===== config.mk =====
export PLATFORM = ihp-sg13g2
export DESIGN_NAME = booth4_mul_seq_flat
export DESIGN_NICKNAME = d
export VERILOG_FILES = /design/src/rtl/booth4_mul_seq_pkg.sv /design/src/rtl/booth4_mul_seq_if.sv /design/src/rtl/booth4_mul_seq_pp_sel.sv /design/src/rtl/booth4_mul_seq.sv /design/src/flat_wrapper.sv
export SDC_FILE = /design/constraint.sdc
export NUM_CORES = 1
export LEC_CHECK = 0
export ABC_AREA = 1
export BUFFER_PORTS_ARGS = -buffer_cell sg13g2_buf_2
export CAP_MARGIN = 25
export CORE_MARGIN = 20
export CORE_UTILIZATION = 45
export CTS_CLUSTER_DIAMETER = 120
export DETAILED_ROUTE_END_ITERATION = 7
export HOLD_SLACK_MARGIN = 0.08
export PLACE_DENSITY = 0.64
export SLEW_MARGIN = 20
export SYNTH_ARGS = -nofsm -noshare
export SYNTH_HDL_FRONTEND = slang
export SYNTH_SLANG_ARGS = --single-unit
export TNS_END_PERCENT = 50

===== constraint.sdc =====
create_clock -name clk -period 3.9 [get_ports clk]
set_input_delay 0.195 -clock clk [delete_from_list [all_inputs] [get_ports clk]]
set_output_delay 0.195 -clock clk [all_outputs]
set_load 0.01 [all_outputs]

===== src/rtl/booth4_mul_seq_pkg.sv =====
// booth4_pkg: shared types for the radix-4 Booth multiplier.
//   state_t     - controller states (IDLE, EXEC, DONE)
//   booth_op_t  - partial-product selection (ZERO, PA, P2A, M2A, MA)
//   booth_decode- maps a Booth triple {x1, x0, x-1} to a booth_op_t
package booth4_pkg;

  typedef enum logic [1:0] {
    IDLE = 2'd0,
    EXEC = 2'd1,
    DONE = 2'd2
  } state_t;

  typedef enum logic [2:0] {
    ZERO = 3'd0,
    PA   = 3'd1,
    P2A  = 3'd2,
    M2A  = 3'd3,
    MA   = 3'd4
  } booth_op_t;

  function automatic booth_op_t booth_decode(input logic [2:0] triple);
    case (triple)
      3'b001, 3'b010: return PA;
      3'b011:         return P2A;
      3'b100:         return M2A;
      3'b101, 3'b110: return MA;
      default:        return ZERO;  // 000 / 111
    endcase
  endfunction

endpackage


===== src/rtl/booth4_mul_seq_if.sv =====
// booth4_mul_seq_if: start/done handshake bundle of the Booth multiplier.
//   master (operand-select side): drives start, op_signed, multiplicand_a,
//     multiplier_x (and clear when BOOTH4_CLEAR_EN is defined);
//     receives busy, done, result.
//   slave (multiplier side): the mirror image.
// Optional feature macro: BOOTH4_CLEAR_EN adds the synchronous clear abort.
interface booth4_mul_seq_if #(
  parameter int WIDTH = 32
);
  logic                 start;
  logic                 op_signed;
  logic [WIDTH-1:0]     multiplicand_a;
  logic [WIDTH-1:0]     multiplier_x;
`ifdef BOOTH4_CLEAR_EN
  logic                 clear;
`endif
  logic                 busy;
  logic                 done;
  logic [2*WIDTH-1:0]   result;

  modport master (
    output start, op_signed, multiplicand_a, multiplier_x,
`ifdef BOOTH4_CLEAR_EN
    output clear,
`endif
    input  busy, done, result
  );

  modport slave (
    input  start, op_signed, multiplicand_a, multiplier_x,
`ifdef BOOTH4_CLEAR_EN
    input  clear,
`endif
    output busy, done, result
  );
endinterface


===== src/rtl/booth4_mul_seq_pp_sel.sv =====
// booth4_pp_sel: combinational radix-4 Booth partial-product selector.
//   triple [2:0]      - {x[1], x[0], previous x[1]}
//   a      [WIDTH+1:0]- extended multiplicand
//   pp     [WIDTH+1:0]- selected partial product (0, +A, +2A, -2A, -A),
//                       modulo 2^(WIDTH+2)
module booth4_pp_sel
  import booth4_pkg::*;
#(
  parameter int WIDTH = 32
) (
  input  logic [2:0]       triple,
  input  logic [WIDTH+1:0] a,
  output logic [WIDTH+1:0] pp
);
  localparam logic [WIDTH+1:0] ONE = {{(WIDTH+1){1'b0}}, 1'b1};

  logic [WIDTH+1:0] a2;

  // 2A drops the top bit; the extended operand always has headroom for it.
  assign a2 = {a[WIDTH:0], 1'b0};

  always_comb begin
    pp = '0;
    case (booth_decode(triple))
      PA:      pp = a;
      P2A:     pp = a2;
      M2A:     pp = ~a2 + ONE;
      MA:      pp = ~a + ONE;
      default: pp = '0;
    endcase
  end
endmodule


===== src/rtl/booth4_mul_seq.sv =====
// booth4_mul_seq: sequential radix-4 Booth multiplier, two multiplier bits
// retired per cycle, WIDTH/2+1 iterations per product in both modes.
//   clk   - clock, rising edge
//   reset - asynchronous active-high reset
//   bus   - booth4_mul_seq_if.slave: start, op_signed, multiplicand_a,
//           multiplier_x in; busy, done (1-cycle pulse), result out
// Optional feature macro: BOOTH4_CLEAR_EN (clear aborts to IDLE, keeps result).
module booth4_mul_seq
  import booth4_pkg::*;
#(
  parameter int WIDTH = 32
) (
  input  logic                clk,
  input  logic                reset,
  booth4_mul_seq_if.slave     bus
);
  localparam int EW = WIDTH + 2;
  localparam int N  = WIDTH / 2 + 1;
  localparam int CW = $clog2(WIDTH / 2 + 2);
  localparam logic [CW-1:0] LAST = CW'(N - 1);

  state_t               state_reg;
  logic [CW-1:0]        count_reg;
  logic [EW-1:0]        u_reg;
  logic [EW-1:0]        v_reg;
  logic [EW-1:0]        a_reg;
  logic [EW-1:0]        x_reg;
  logic                 fbi_reg;
  logic                 busy_reg;
  logic                 done_reg;
  logic [2*WIDTH-1:0]   result_reg;

  logic [EW-1:0]        pp;
  logic [EW-1:0]        u_sum;
  logic [2*EW-1:0]      p_next;
  logic [EW-1:0]        a_ext;
  logic [EW-1:0]        x_ext;

  booth4_pp_sel #(.WIDTH(WIDTH)) u_pp_sel (
    .triple ({x_reg[1:0], fbi_reg}),
    .a      (a_reg),
    .pp     (pp)
  );

  assign u_sum  = u_reg + pp;
  // After N double-shifts P holds the exact product, so no final correction.
  assign p_next = $signed({u_sum, v_reg}) >>> 2;

  assign a_ext = bus.op_signed ? {{2{bus.multiplicand_a[WIDTH-1]}}, bus.multiplicand_a}
                               : {2'b00, bus.multiplicand_a};
  assign x_ext = bus.op_signed ? {{2{bus.multiplier_x[WIDTH-1]}}, bus.multiplier_x}
                               : {2'b00, bus.multiplier_x};

  always_ff @(posedge clk or posedge reset) begin
    if (reset) begin
      state_reg  <= IDLE;
      count_reg  <= '0;
      u_reg      <= '0;
      v_reg      <= '0;
      a_reg      <= '0;
      x_reg      <= '0;
      fbi_reg    <= 1'b0;
      busy_reg   <= 1'b0;
      done_reg   <= 1'b0;
      result_reg <= '0;
    end
`ifdef BOOTH4_CLEAR_EN
    else if (bus.clear) begin
      state_reg <= IDLE;
      busy_reg  <= 1'b0;
      done_reg  <= 1'b0;
    end
`endif
    else begin
      case (state_reg)
        IDLE, DONE: begin
          done_reg <= 1'b0;
          if (bus.start) begin
            a_reg     <= a_ext;
            x_reg     <= x_ext;
            u_reg     <= '0;
            v_reg     <= '0;
            fbi_reg   <= 1'b0;
            count_reg <= '0;
            busy_reg  <= 1'b1;
            state_reg <= EXEC;
          end else begin
            state_reg <= IDLE;
          end
        end
        EXEC: begin
          u_reg     <= p_next[2*EW-1:EW];
          v_reg     <= p_next[EW-1:0];
          fbi_reg   <= x_reg[1];
          x_reg     <= $signed(x_reg) >>> 2;
          count_reg <= count_reg + CW'(1);
          if (count_reg == LAST) begin
            result_reg <= p_next[2*WIDTH-1:0];
            busy_reg   <= 1'b0;
            done_reg   <= 1'b1;
            state_reg  <= DONE;
          end
        end
        default: state_reg <= IDLE;
      endcase
    end
  end

  assign bus.busy   = busy_reg;
  assign bus.done   = done_reg;
  assign bus.result = result_reg;
endmodule

===== src/flat_wrapper.sv =====
// flat-port wrapper written by rule: the top's interface ports become plain ports
module booth4_mul_seq_flat import booth4_pkg::*;
#(
  parameter int WIDTH = 32
)
  (clk, reset, bus_start, bus_op_signed, bus_multiplicand_a, bus_multiplier_x, bus_busy, bus_done, bus_result);
  booth4_mul_seq_if #(.WIDTH(WIDTH)) bus_i ();
  input  logic clk;
  input  logic reset;
  input wire logic [$bits(bus_i.start)-1:0] bus_start;
  input wire logic [$bits(bus_i.op_signed)-1:0] bus_op_signed;
  input wire logic [$bits(bus_i.multiplicand_a)-1:0] bus_multiplicand_a;
  input wire logic [$bits(bus_i.multiplier_x)-1:0] bus_multiplier_x;
  output wire logic [$bits(bus_i.busy)-1:0] bus_busy;
  output wire logic [$bits(bus_i.done)-1:0] bus_done;
  output wire logic [$bits(bus_i.result)-1:0] bus_result;
  assign bus_i.start = bus_start;
  assign bus_i.op_signed = bus_op_signed;
  assign bus_i.multiplicand_a = bus_multiplicand_a;
  assign bus_i.multiplier_x = bus_multiplier_x;
  assign bus_busy = bus_i.busy;
  assign bus_done = bus_i.done;
  assign bus_result = bus_i.result;
  booth4_mul_seq #(.WIDTH(WIDTH)) u_core (.clk(clk), .reset(reset), .bus(bus_i));
endmodule

==> run_results.csv, run 1 <==
group,metric,value,unit
critical_path,required,4090,ps
sta,timing.max_slew.rel_slack,0.864,
logic_synthesis,synth_fp_nets,1305,
final_layout,multi_input_area,7770,µm²
sta,finalHoldWorstSlack,99.3,ps
routing,detail_route.wirelength.metal2,19200,µm
critical_path,startpoint_type,"flop",
outcome,run_status,"finished, final reports clean",
logic_synthesis,ys.flop_type,"sg13g2_dfrbpq_1",
routing,routed-via-count,8922,
global_route,grt_antenna_before_repair,0,
sta,clock-skew-final,13.5,ps
final_layout,num-nets-final,1602,
die,taps,0,
logic_synthesis,syn_area_per_cell,15.4,µm²
place,place_inst,1423,
clock_tree,clkLatencyLatePin,310,ps
sta,finalCritPeriodShare,0.950,
routing,route.metal3.wl,17500,µm
final_layout,synthToLayoutAreaGrowth,20.7,%
logic_synthesis,syn-cell-area,19100,µm²
global_route,vias_in_the_first_global_route,9306,
routing,drt_wl_cell,24.4,µm
final_layout,final_layout_size_suffix_gt1_frac,0.147,
global_route,grt_pass1_wl,59500,µm
global_route,grt_use_total,0.0813,
global_route,maximum_number_of_pins_on_one_net_before_global_route_repair,9,
critical_path,worstSetupEndpointType,"flop",
routing,maxUsedRoutingLayer,"Metal5",
logic_synthesis,yosysUniqueCellTypes,33,
place,pre_cts_ws,172,ps
clock_tree,htree_levels,2,
final_layout,final-seq-area,10000,µm²
logic_synthesis,yosys-top-cells-count,"sg13g2_nand2_1, sg13g2_dfrbpq_1, sg13g2_o21ai_1",
sta,timing.final.ws_setup,196,ps
place,buffer_ports.inserted,133,
die,die_height,246,µm
routing,detail_route.wirelength,37400,µm
die,floorplan.rows,53,
die,pin_count,134,
routing,metal4WireLength,759,µm
sta,maxSlewViolCount,0,
sta,finalCriticalPeriod,3700,ps
critical_path,worstPathArrival,3900,ps
logic_synthesis,synth.yosys.seq_area_share,0.527,
final_layout,largest_register_ffs,64,
logic_synthesis,syn-instance-count,1237,
place,finalWeightedCongestion,0.545,
routing,detail_route.iter0.violations,386,
critical_path,critical-path-slowest-cell,"sg13g2_nand4_1",
routing,detail_route.first_pass.iterations,5,
sta,hold_violations,0,
sta,rsz0062_at_grt,"true",
sta,worst_pin_slew,340,ps
critical_path,criticalPathCategory,"reg2reg",
logic_synthesis,post-synth-top-count-cell,"sg13g2_nand2_1",
run,max-cap-violations,0,
logic_synthesis,share_of_the_synthesized_area_in_the_top_cell_type,0.527,
routing,drt-vias-per-instance,5.81,
clock_tree,cts_bufs_inserted,31,
sta,max_fanout_violation_count,0,
die,die_width,246,µm
place,dp_hpwl,28600,µm
sta,timing.fmax,0.270,GHz
logic_synthesis,synth-seq-cells,205,
critical_path,critical_path_buf_inv_count,2,
final_layout,fillers,2307,
clock_tree,cts_num_sinks,205,
die,standard_cell_core_area,41200,µm²
critical_path,critical_path.max_fanout,4,
routing,drc,0,
critical_path,critical_path.max_stage_delay,230,ps
critical_path,cell_class_contributing_the_biggest_share_of_worst_path_delay,"simple AND/OR/NAND/NOR gates",
clock_tree,clock_tree.buffer_depth,3,
logic_synthesis,synth_top_area_cell,"sg13g2_dfrbpq_1",
logic_synthesis,synth.area.top_cells,"sg13g2_dfrbpq_1, sg13g2_nand2_1, sg13g2_o21ai_1",
min_path,hold_path_class,"in2reg",
logic_synthesis,yosys_warnings,1,
final_layout,antenna_cells,0,
clock_tree,clk_root_buffer_cell,"sg13g2_buf_8",
die,area_enclosed_by_the_die_boundary,60400,µm²
global_route,grt_remaining_overflow,0,
clock_tree,tritoncts,"done",
routing,final_antenna_net_count,0,
final_layout,finalNonFillerCells,1535,
die,initial_core_util,0.463,
sta,setup_viol_count_final,0,
sta,finalSetupTns,0,ps
clock_tree,worst_setup_hold_path_clk_slew,30,ps
-- worst reg2reg max path: cells and delay by family, from the launching register on --
kind | cells | stage delay [ps]
XOR/XNOR | 1 | 120
AND/OR/NAND/NOR | 30 | 3100
buffers and inverters | 2 | 190
flip-flops | 1 | 190
-- cells by family after synthesis --
family | after synthesis | synth area share
compound gates | 282 | 0.142
xor+xnor | 62 | 0.0472
buf+inv | 191 | 0.0669
flops | 205 | 0.527
mux | 15 | 0.0144
simple gates | 482 | 0.202
-- routing by layer --
metal / vias up / global-route usage
Metal1: 4793 / -
Metal3: 128 / 0.138
Metal4: 4 / 0
Metal5: - / 0
Metal2: 3997 / 0.192
-- cell type report --
type,instances,share of cell area
Timing Repair Buffer,324,0.132
Multi-Input combinational cell,841,0.338
Sequential cell,205,0.437
Clock buffer,34,0.0614
Inverter,131,0.0316
-- repair_timing --
action,CTS,global route
resized for setup,0,18
hold buffers,46,2
endpoints found under the hold margin,46,2
endpoints found under the setup margin,0,8
setup buffers,0,30
-- layout by cell type, fill, tap and decap left out, drive strengths merged --
master       count
xnor2           41
inv            131
nand3           40
nor2b            3
nor3             4
or2             23
nor2            70
a22oi           45
o21ai          180
and3             2
dlygate4sd3     48
buf            310
nand2b          13
nand4           11
nand2          308
a21o             5
mux2            15
a21oi           43
a221oi           9
and2             6
dfrbpq         205
nand3b           2
xor2            21
-- per-stage QoR --
stage / cell area (µm²) / util
after floorplan: 19100 / -
after global placement: 20500 / 0.499
after detailed placement: 20500 / 0.499
after CTS: 22700 / 0.551
after global routing: 23000 / 0.559
final: 23000 / 0.559
-- path summary, 6_finish.rpt --
| kind | startpoint | endpoint | slack, ps | depth (start not counted) |
|---|---|---|---|---|
| setup / recovery | u_core.a_reg[0] | u_core.u_reg[32] | 200 | 33 |
| hold / removal | bus_multiplier_x[12] | u_core.x_reg[12] | 100 | 3 |
| setup reg to reg | u_core.a_reg[0] | u_core.u_reg[32] | 200 | 33 |
| hold reg to reg | u_core.bus.result[39] | u_core.bus.result[39] | 290 | 2 |
| max in group asynchronous | reset | u_core.bus.result[45] | 2680 | 6 |
| min in group asynchronous | reset | u_core.v_reg[17] | 340 | 3 |
Power of run 1 is left out: the tool's default activity adds up to more than one toggle a clock period on the data nets, which glitch-free logic cannot reach.
==> run 2: changes to the inputs <==
--- a/config.mk
+++ b/config.mk
@@ -14,6 +14,7 @@
 export DETAILED_ROUTE_END_ITERATION = 7
 export HOLD_SLACK_MARGIN = 0.08
 export PLACE_DENSITY = 0.64
+export SETUP_SLACK_MARGIN = 0.3
 export SLEW_MARGIN = 20
 export SYNTH_ARGS = -nofsm -noshare
 export SYNTH_HDL_FRONTEND = slang
==> run 2 against run 1 <==
Final cell count grew 0.20%. Clock-buffer cell count unchanged. Clock skew down 4.1 ps. Wire length is 1.4% higher. Via count up 0.47%. Sequential cell count is the same. Largest cell class unchanged. Highest routed layer is now Metal4.
==> run_results.csv, run 2 (synthesized netlist as in run 1, its figures left out) <==
group,metric,value,unit
outcome,run_status,"finished, final reports clean",
run,max-cap-violations,0,
sta,finalSetupTns,0,ps
die,floorplan.rows,53,
routing,drt_wl_cell,24.7,µm
place,finalWeightedCongestion,0.546,
min_path,hold_path_class,"in2reg",
final_layout,antenna_cells,0,
critical_path,critical_path_buf_inv_count,3,
clock_tree,clock_tree.buffer_depth,3,
die,taps,0,
routing,drc,0,
clock_tree,clk_root_buffer_cell,"sg13g2_buf_8",
die,area_enclosed_by_the_die_boundary,60400,µm²
critical_path,worstPathArrival,3800,ps
final_layout,final_layout_size_suffix_gt1_frac,0.166,
sta,clock-skew-final,9.41,ps
final_layout,largest_register_ffs,64,
routing,detail_route.wirelength,37900,µm
final_layout,fin_util,0.559,
sta,rsz0062_at_grt,"true",
routing,drt-vias-per-instance,5.83,
routing,final_antenna_net_count,0,
global_route,maximum_number_of_pins_on_one_net_before_global_route_repair,9,
place,pre_cts_ws,188,ps
die,die_width,246,µm
die,initial_core_util,0.463,
routing,routed-via-count,8964,
sta,finalCritPeriodShare,0.930,
sta,timing.final.ws_setup,272,ps
final_layout,fillers,2292,
sta,setup_viol_count_final,0,
critical_path,critical-path-slowest-cell,"sg13g2_dfrbpq_2",
global_route,grt_antenna_before_repair,0,
critical_path,criticalPathCategory,"reg2reg",
critical_path,worstSetupEndpointType,"flop",
sta,maxSlewViolCount,0,
clock_tree,worst_setup_hold_path_clk_slew,30,ps
sta,worst_pin_slew,550,ps
critical_path,startpoint_type,"flop",
place,buffer_ports.inserted,133,
global_route,vias_in_the_first_global_route,9375,
final_layout,mostFrequentLayoutCell,"sg13g2_nand2_1",
critical_path,required,4080,ps
final_layout,synthToLayoutAreaGrowth,20.8,%
clock_tree,cts_bufs_inserted,31,
global_route,grt_use_total,0.0809,
clock_tree,tritoncts,"done",
final_layout,num-nets-final,1605,
sta,max_fanout_violation_count,0,
final_layout,mostFrequentLayoutCells,"sg13g2_nand2_1, sg13g2_dfrbpq_1, sg13g2_o21ai_1, sg13g2_buf_1, sg13g2_buf_2",
sta,hold_violations,0,
sta,finalHoldWorstSlack,98.3,ps
clock_tree,clkLatencyLatePin,310,ps
critical_path,crit_path_frequent_cell,"sg13g2_nand2_2",
sta,finalCriticalPeriod,3630,ps
routing,detail_route.first_pass.iterations,4,
die,pin_count,134,
sta,timing.fmax,0.276,GHz
critical_path,cell_class_contributing_the_biggest_share_of_worst_path_delay,"simple AND/OR/NAND/NOR gates",
critical_path,critical_path.max_stage_delay,200,ps
clock_tree,cts_num_sinks,205,
sta,timing.max_slew.rel_slack,0.781,
routing,detail_route.iter0.violations,285,
clock_tree,htree_levels,2,
place,dp_hpwl,28700,µm
die,standard_cell_core_area,41200,µm²
critical_path,critical_path.max_fanout,4,
global_route,grt_pass1_wl,59500,µm
die,die_height,246,µm
global_route,grt_remaining_overflow,0,
-- run 2: final timing paths --
check                                  startpoint               endpoint  slack [ps]  depth (start not counted)
min in group asynchronous                   reset  u_core.bus.result[18]         280                          3
hold / removal             bus_multiplicand_a[13]       u_core.a_reg[13]         100                          3
hold reg to reg             u_core.bus.result[25]  u_core.bus.result[25]         290                          2
setup / recovery                  u_core.a_reg[0]       u_core.u_reg[29]         270                         34
setup reg to reg                  u_core.a_reg[0]       u_core.u_reg[29]         270                         34
max in group asynchronous                   reset       u_core.a_reg[24]        2610                          7
-- run 2: repair_timing --
action,CTS,global route
setup buffers,2,41
pin swaps,1,37
resized for setup,1,45
endpoints found under the hold margin,34,3
hold buffers,34,3
endpoints found under the setup margin,6,14
-- run 2: worst register-to-register path, delay by kind of cell (launching register included) --
| family | cells | stage delay (ps) |
|---|---|---|
| simple gates | 25 | 2430 |
| flops | 1 | 200 |
| buf+inv | 3 | 190 |
| compound gates | 4 | 410 |
| xor+xnor | 2 | 280 |
-- run 2: metal layers --
layer / vias up / GRT usage / wire length [µm]
Metal5: - / 0 / 0
Metal4: 0 / 0 / 654
Metal3: 116 / 0.138 / 17500
Metal2: 4045 / 0.190 / 19800
Metal1: 4803 / - / -
-- run 2: metrics by stage --
stage / cells / cell area [µm²]
after floorplan: 1237 / 19100
after global placement: 1424 / 20500
after detailed placement: 1424 / 20500
after CTS: 1494 / 22500
after global routing: 1538 / 23000
final: 1538 / 23000
-- run 2: final cells by class --
class / count / area (µm²) / share of cell area
Inverter: 131 / 733 / 0.0319
Sequential cell: 205 / 10100 / 0.437
Multi-Input combinational cell: 841 / 7840 / 0.341
Timing Repair Buffer: 327 / 2970 / 0.129
Clock buffer: 34 / 1410 / 0.0614
Power of run 2 is left out for the same reason.
==> run 3: changes to the inputs <==
--- a/config.mk
+++ b/config.mk
@@ -13,7 +13,7 @@
 export CTS_CLUSTER_DIAMETER = 120
 export DETAILED_ROUTE_END_ITERATION = 7
 export HOLD_SLACK_MARGIN = 0.08
-export PLACE_DENSITY = 0.64
+export PLACE_DENSITY = 0.69
 export SETUP_SLACK_MARGIN = 0.3
 export SLEW_MARGIN = 20
 export SYNTH_ARGS = -nofsm -noshare
==> constraint.sdc (replaced) <==
create_clock -name clk -period 4.5 [get_ports clk]
set_input_delay 0.225 -clock clk [delete_from_list [all_inputs] [get_ports clk]]
set_output_delay 0.225 -clock clk [all_outputs]
set_load 0.01 [all_outputs]
==> run 3 against run 2 <==
Cell area decreased by 4.5%. First-iteration DRC count increased by 43%. Clock-buffer cell count unchanged. Maximum frequency decreased by 5.6%. Non-clock buffer count decreased by 79. Critical path depth decreased by 1. Via count decreased by 2.5%. Sequential share of layout area increased by 2.0 points. Global-route usage decreased by 0.070 points.
==> run_results.csv, run 3 (synthesized netlist as in run 1, its figures left out) <==
group,metric,value,unit
sta,finalHoldWorstSlack,99.7,ps
final_layout,fillers,2353,
final_layout,fin_util,0.534,
clock_tree,clock_tree.buffer_depth,3,
sta,clock-skew-final,12.8,ps
critical_path,startpoint_type,"flop",
clock_tree,cts_bufs_inserted,31,
final_layout,final-seq-area,10000,µm²
clock_tree,tritoncts,"done",
sta,hold_violations,0,
final_layout,mostFrequentLayoutCells,"sg13g2_nand2_1, sg13g2_dfrbpq_1, sg13g2_o21ai_1, sg13g2_buf_2, sg13g2_inv_1",
clock_tree,worst_setup_hold_path_clk_slew,30,ps
routing,drc,0,
final_layout,final_layout_size_suffix_gt1_frac,0.143,
final_layout,antenna_cells,0,
routing,drt_wl_cell,25.3,µm
routing,final_antenna_net_count,0,
critical_path,worst_reg2reg_endpoint,"u_core.u_reg[32]",
clock_tree,cts_repair_resize_count,0,
sta,timing.max_slew.rel_slack,0.755,
critical_path,reg2regPathDepth,33,
place,finalWeightedCongestion,0.551,
critical_path,critical_path.max_stage_delay,250,ps
die,die_width,246,µm
place,dp_hpwl,29000,µm
sta,timing.fmax,0.260,GHz
critical_path,reg2reg_setup_slack,660,ps
critical_path,worstPathArrival,4030,ps
sta,maxSlewViolCount,0,
outcome,run_status,"finished, final reports clean",
critical_path,criticalPathCategory,"reg2reg",
die,initial_core_util,0.463,
clock_tree,clkLatencyLatePin,300,ps
clock_tree,htree_levels,2,
routing,detail_route.first_pass.iterations,4,
global_route,vias_in_the_first_global_route,9071,
clock_tree,cts_num_sinks,205,
die,standard_cell_core_area,41200,µm²
critical_path,critical_path.max_fanout,5,
routing,routed-via-count,8739,
routing,detail_route.iter0.violations,408,
final_layout,largest_register_ffs,64,
global_route,grt_use_total,0.0802,
min_path,timing.hold.worst_endpoint,"u_core.a_reg[22]",
sta,finalCritPeriodShare,0.854,
critical_path,critical-path-slowest-cell,"sg13g2_nand4_1",
final_layout,mostFrequentLayoutCell,"sg13g2_nand2_1",
min_path,hold_path_class,"in2reg",
global_route,grt_pass1_wl,58900,µm
final_layout,multi_input_area,7730,µm²
final_layout,synthToLayoutAreaGrowth,15.3,%
sta,max_fanout_violation_count,0,
run,max-cap-violations,0,
die,area_enclosed_by_the_die_boundary,60400,µm²
sta,finalSetupTns,0,ps
global_route,grt_antenna_before_repair,0,
sta,finalCriticalPeriod,3840,ps
place,dpl-instance-area,20500,µm²
critical_path,required,4690,ps
sta,setup_viol_count_final,0,
die,floorplan.rows,53,
global_route,maximum_number_of_pins_on_one_net_before_global_route_repair,9,
die,pin_count,134,
min_path,hold_path_startpoint,"bus_multiplicand_a[22]",
sta,worst_pin_slew,615,ps
place,buffer_ports.inserted,133,
min_path,whs_path_depth,3,
die,taps,0,
clock_tree,clk_root_buffer_cell,"sg13g2_buf_8",
die,die_height,246,µm
sta,rsz0062_at_grt,"false",
routing,detail_route.wirelength,36900,µm
critical_path,worstSetupEndpointType,"flop",
global_route,grt_remaining_overflow,0,
final_layout,final_design_area_no_fill,22000,µm²
final_layout,num-nets-final,1526,
routing,drt-vias-per-instance,5.99,
critical_path,worstReg2RegStart,"u_core.a_reg[1]",
-- run 3: metrics by stage --
stage	worst slack (ps)	cells
after floorplan	593	1237
after global placement	845	1421
after detailed placement	725	1421
after CTS	698	1456
after global routing	255	1459
final	657	1459
-- run 3: critical path: cells and delay by family (launching register included) --
| kind | cells | cell delay, ps |
|---|---|---|
| buffers and inverters | 2 | 200 |
| and+or+nand+nor | 30 | 3130 |
| DFF | 1 | 220 |
| xor gates and xnor gates | 1 | 180 |
-- run 3: routing by layer --
metal   vias to the layer above  global-route usage  wire length [µm]
Metal3                      101               0.134             16900
Metal2                     3992               0.192             19300
Metal4                        0            0.000360               687
Metal1                     4646                   -                 -
Metal5                        -                   0                 0
-- run 3: timing repair --
action	in CTS	in global routing
setup endpoints to repair	0	2
setup buffers	0	2
hold endpoints to repair	1	1
hold buffers	1	1
-- run 3: layout make-up --
type	count	share of cell area
Sequential cell	205	0.457
Multi-Input combinational cell	841	0.352
Timing Repair Buffer	248	0.0938
Clock buffer	34	0.0642
Inverter	131	0.0328
-- run 3: how the worst max path moves through the flow --
stage,slack [ps],endpoint,startpoint,cells past startpoint
2_1_floorplan,590,u_core.a_reg[0],reset,1
3_3_place_gp,840,u_core.u_reg[32],u_core.a_reg[1],32
3_5_place_dp,730,u_core.u_reg[32],u_core.a_reg[1],32
4_1_cts,700,u_core.u_reg[32],u_core.a_reg[1],32
5_1_grt,260,u_core.u_reg[32],u_core.a_reg[1],32
6_report,660,u_core.u_reg[32],u_core.a_reg[1],33
Power of run 3 is left out for the same reason.
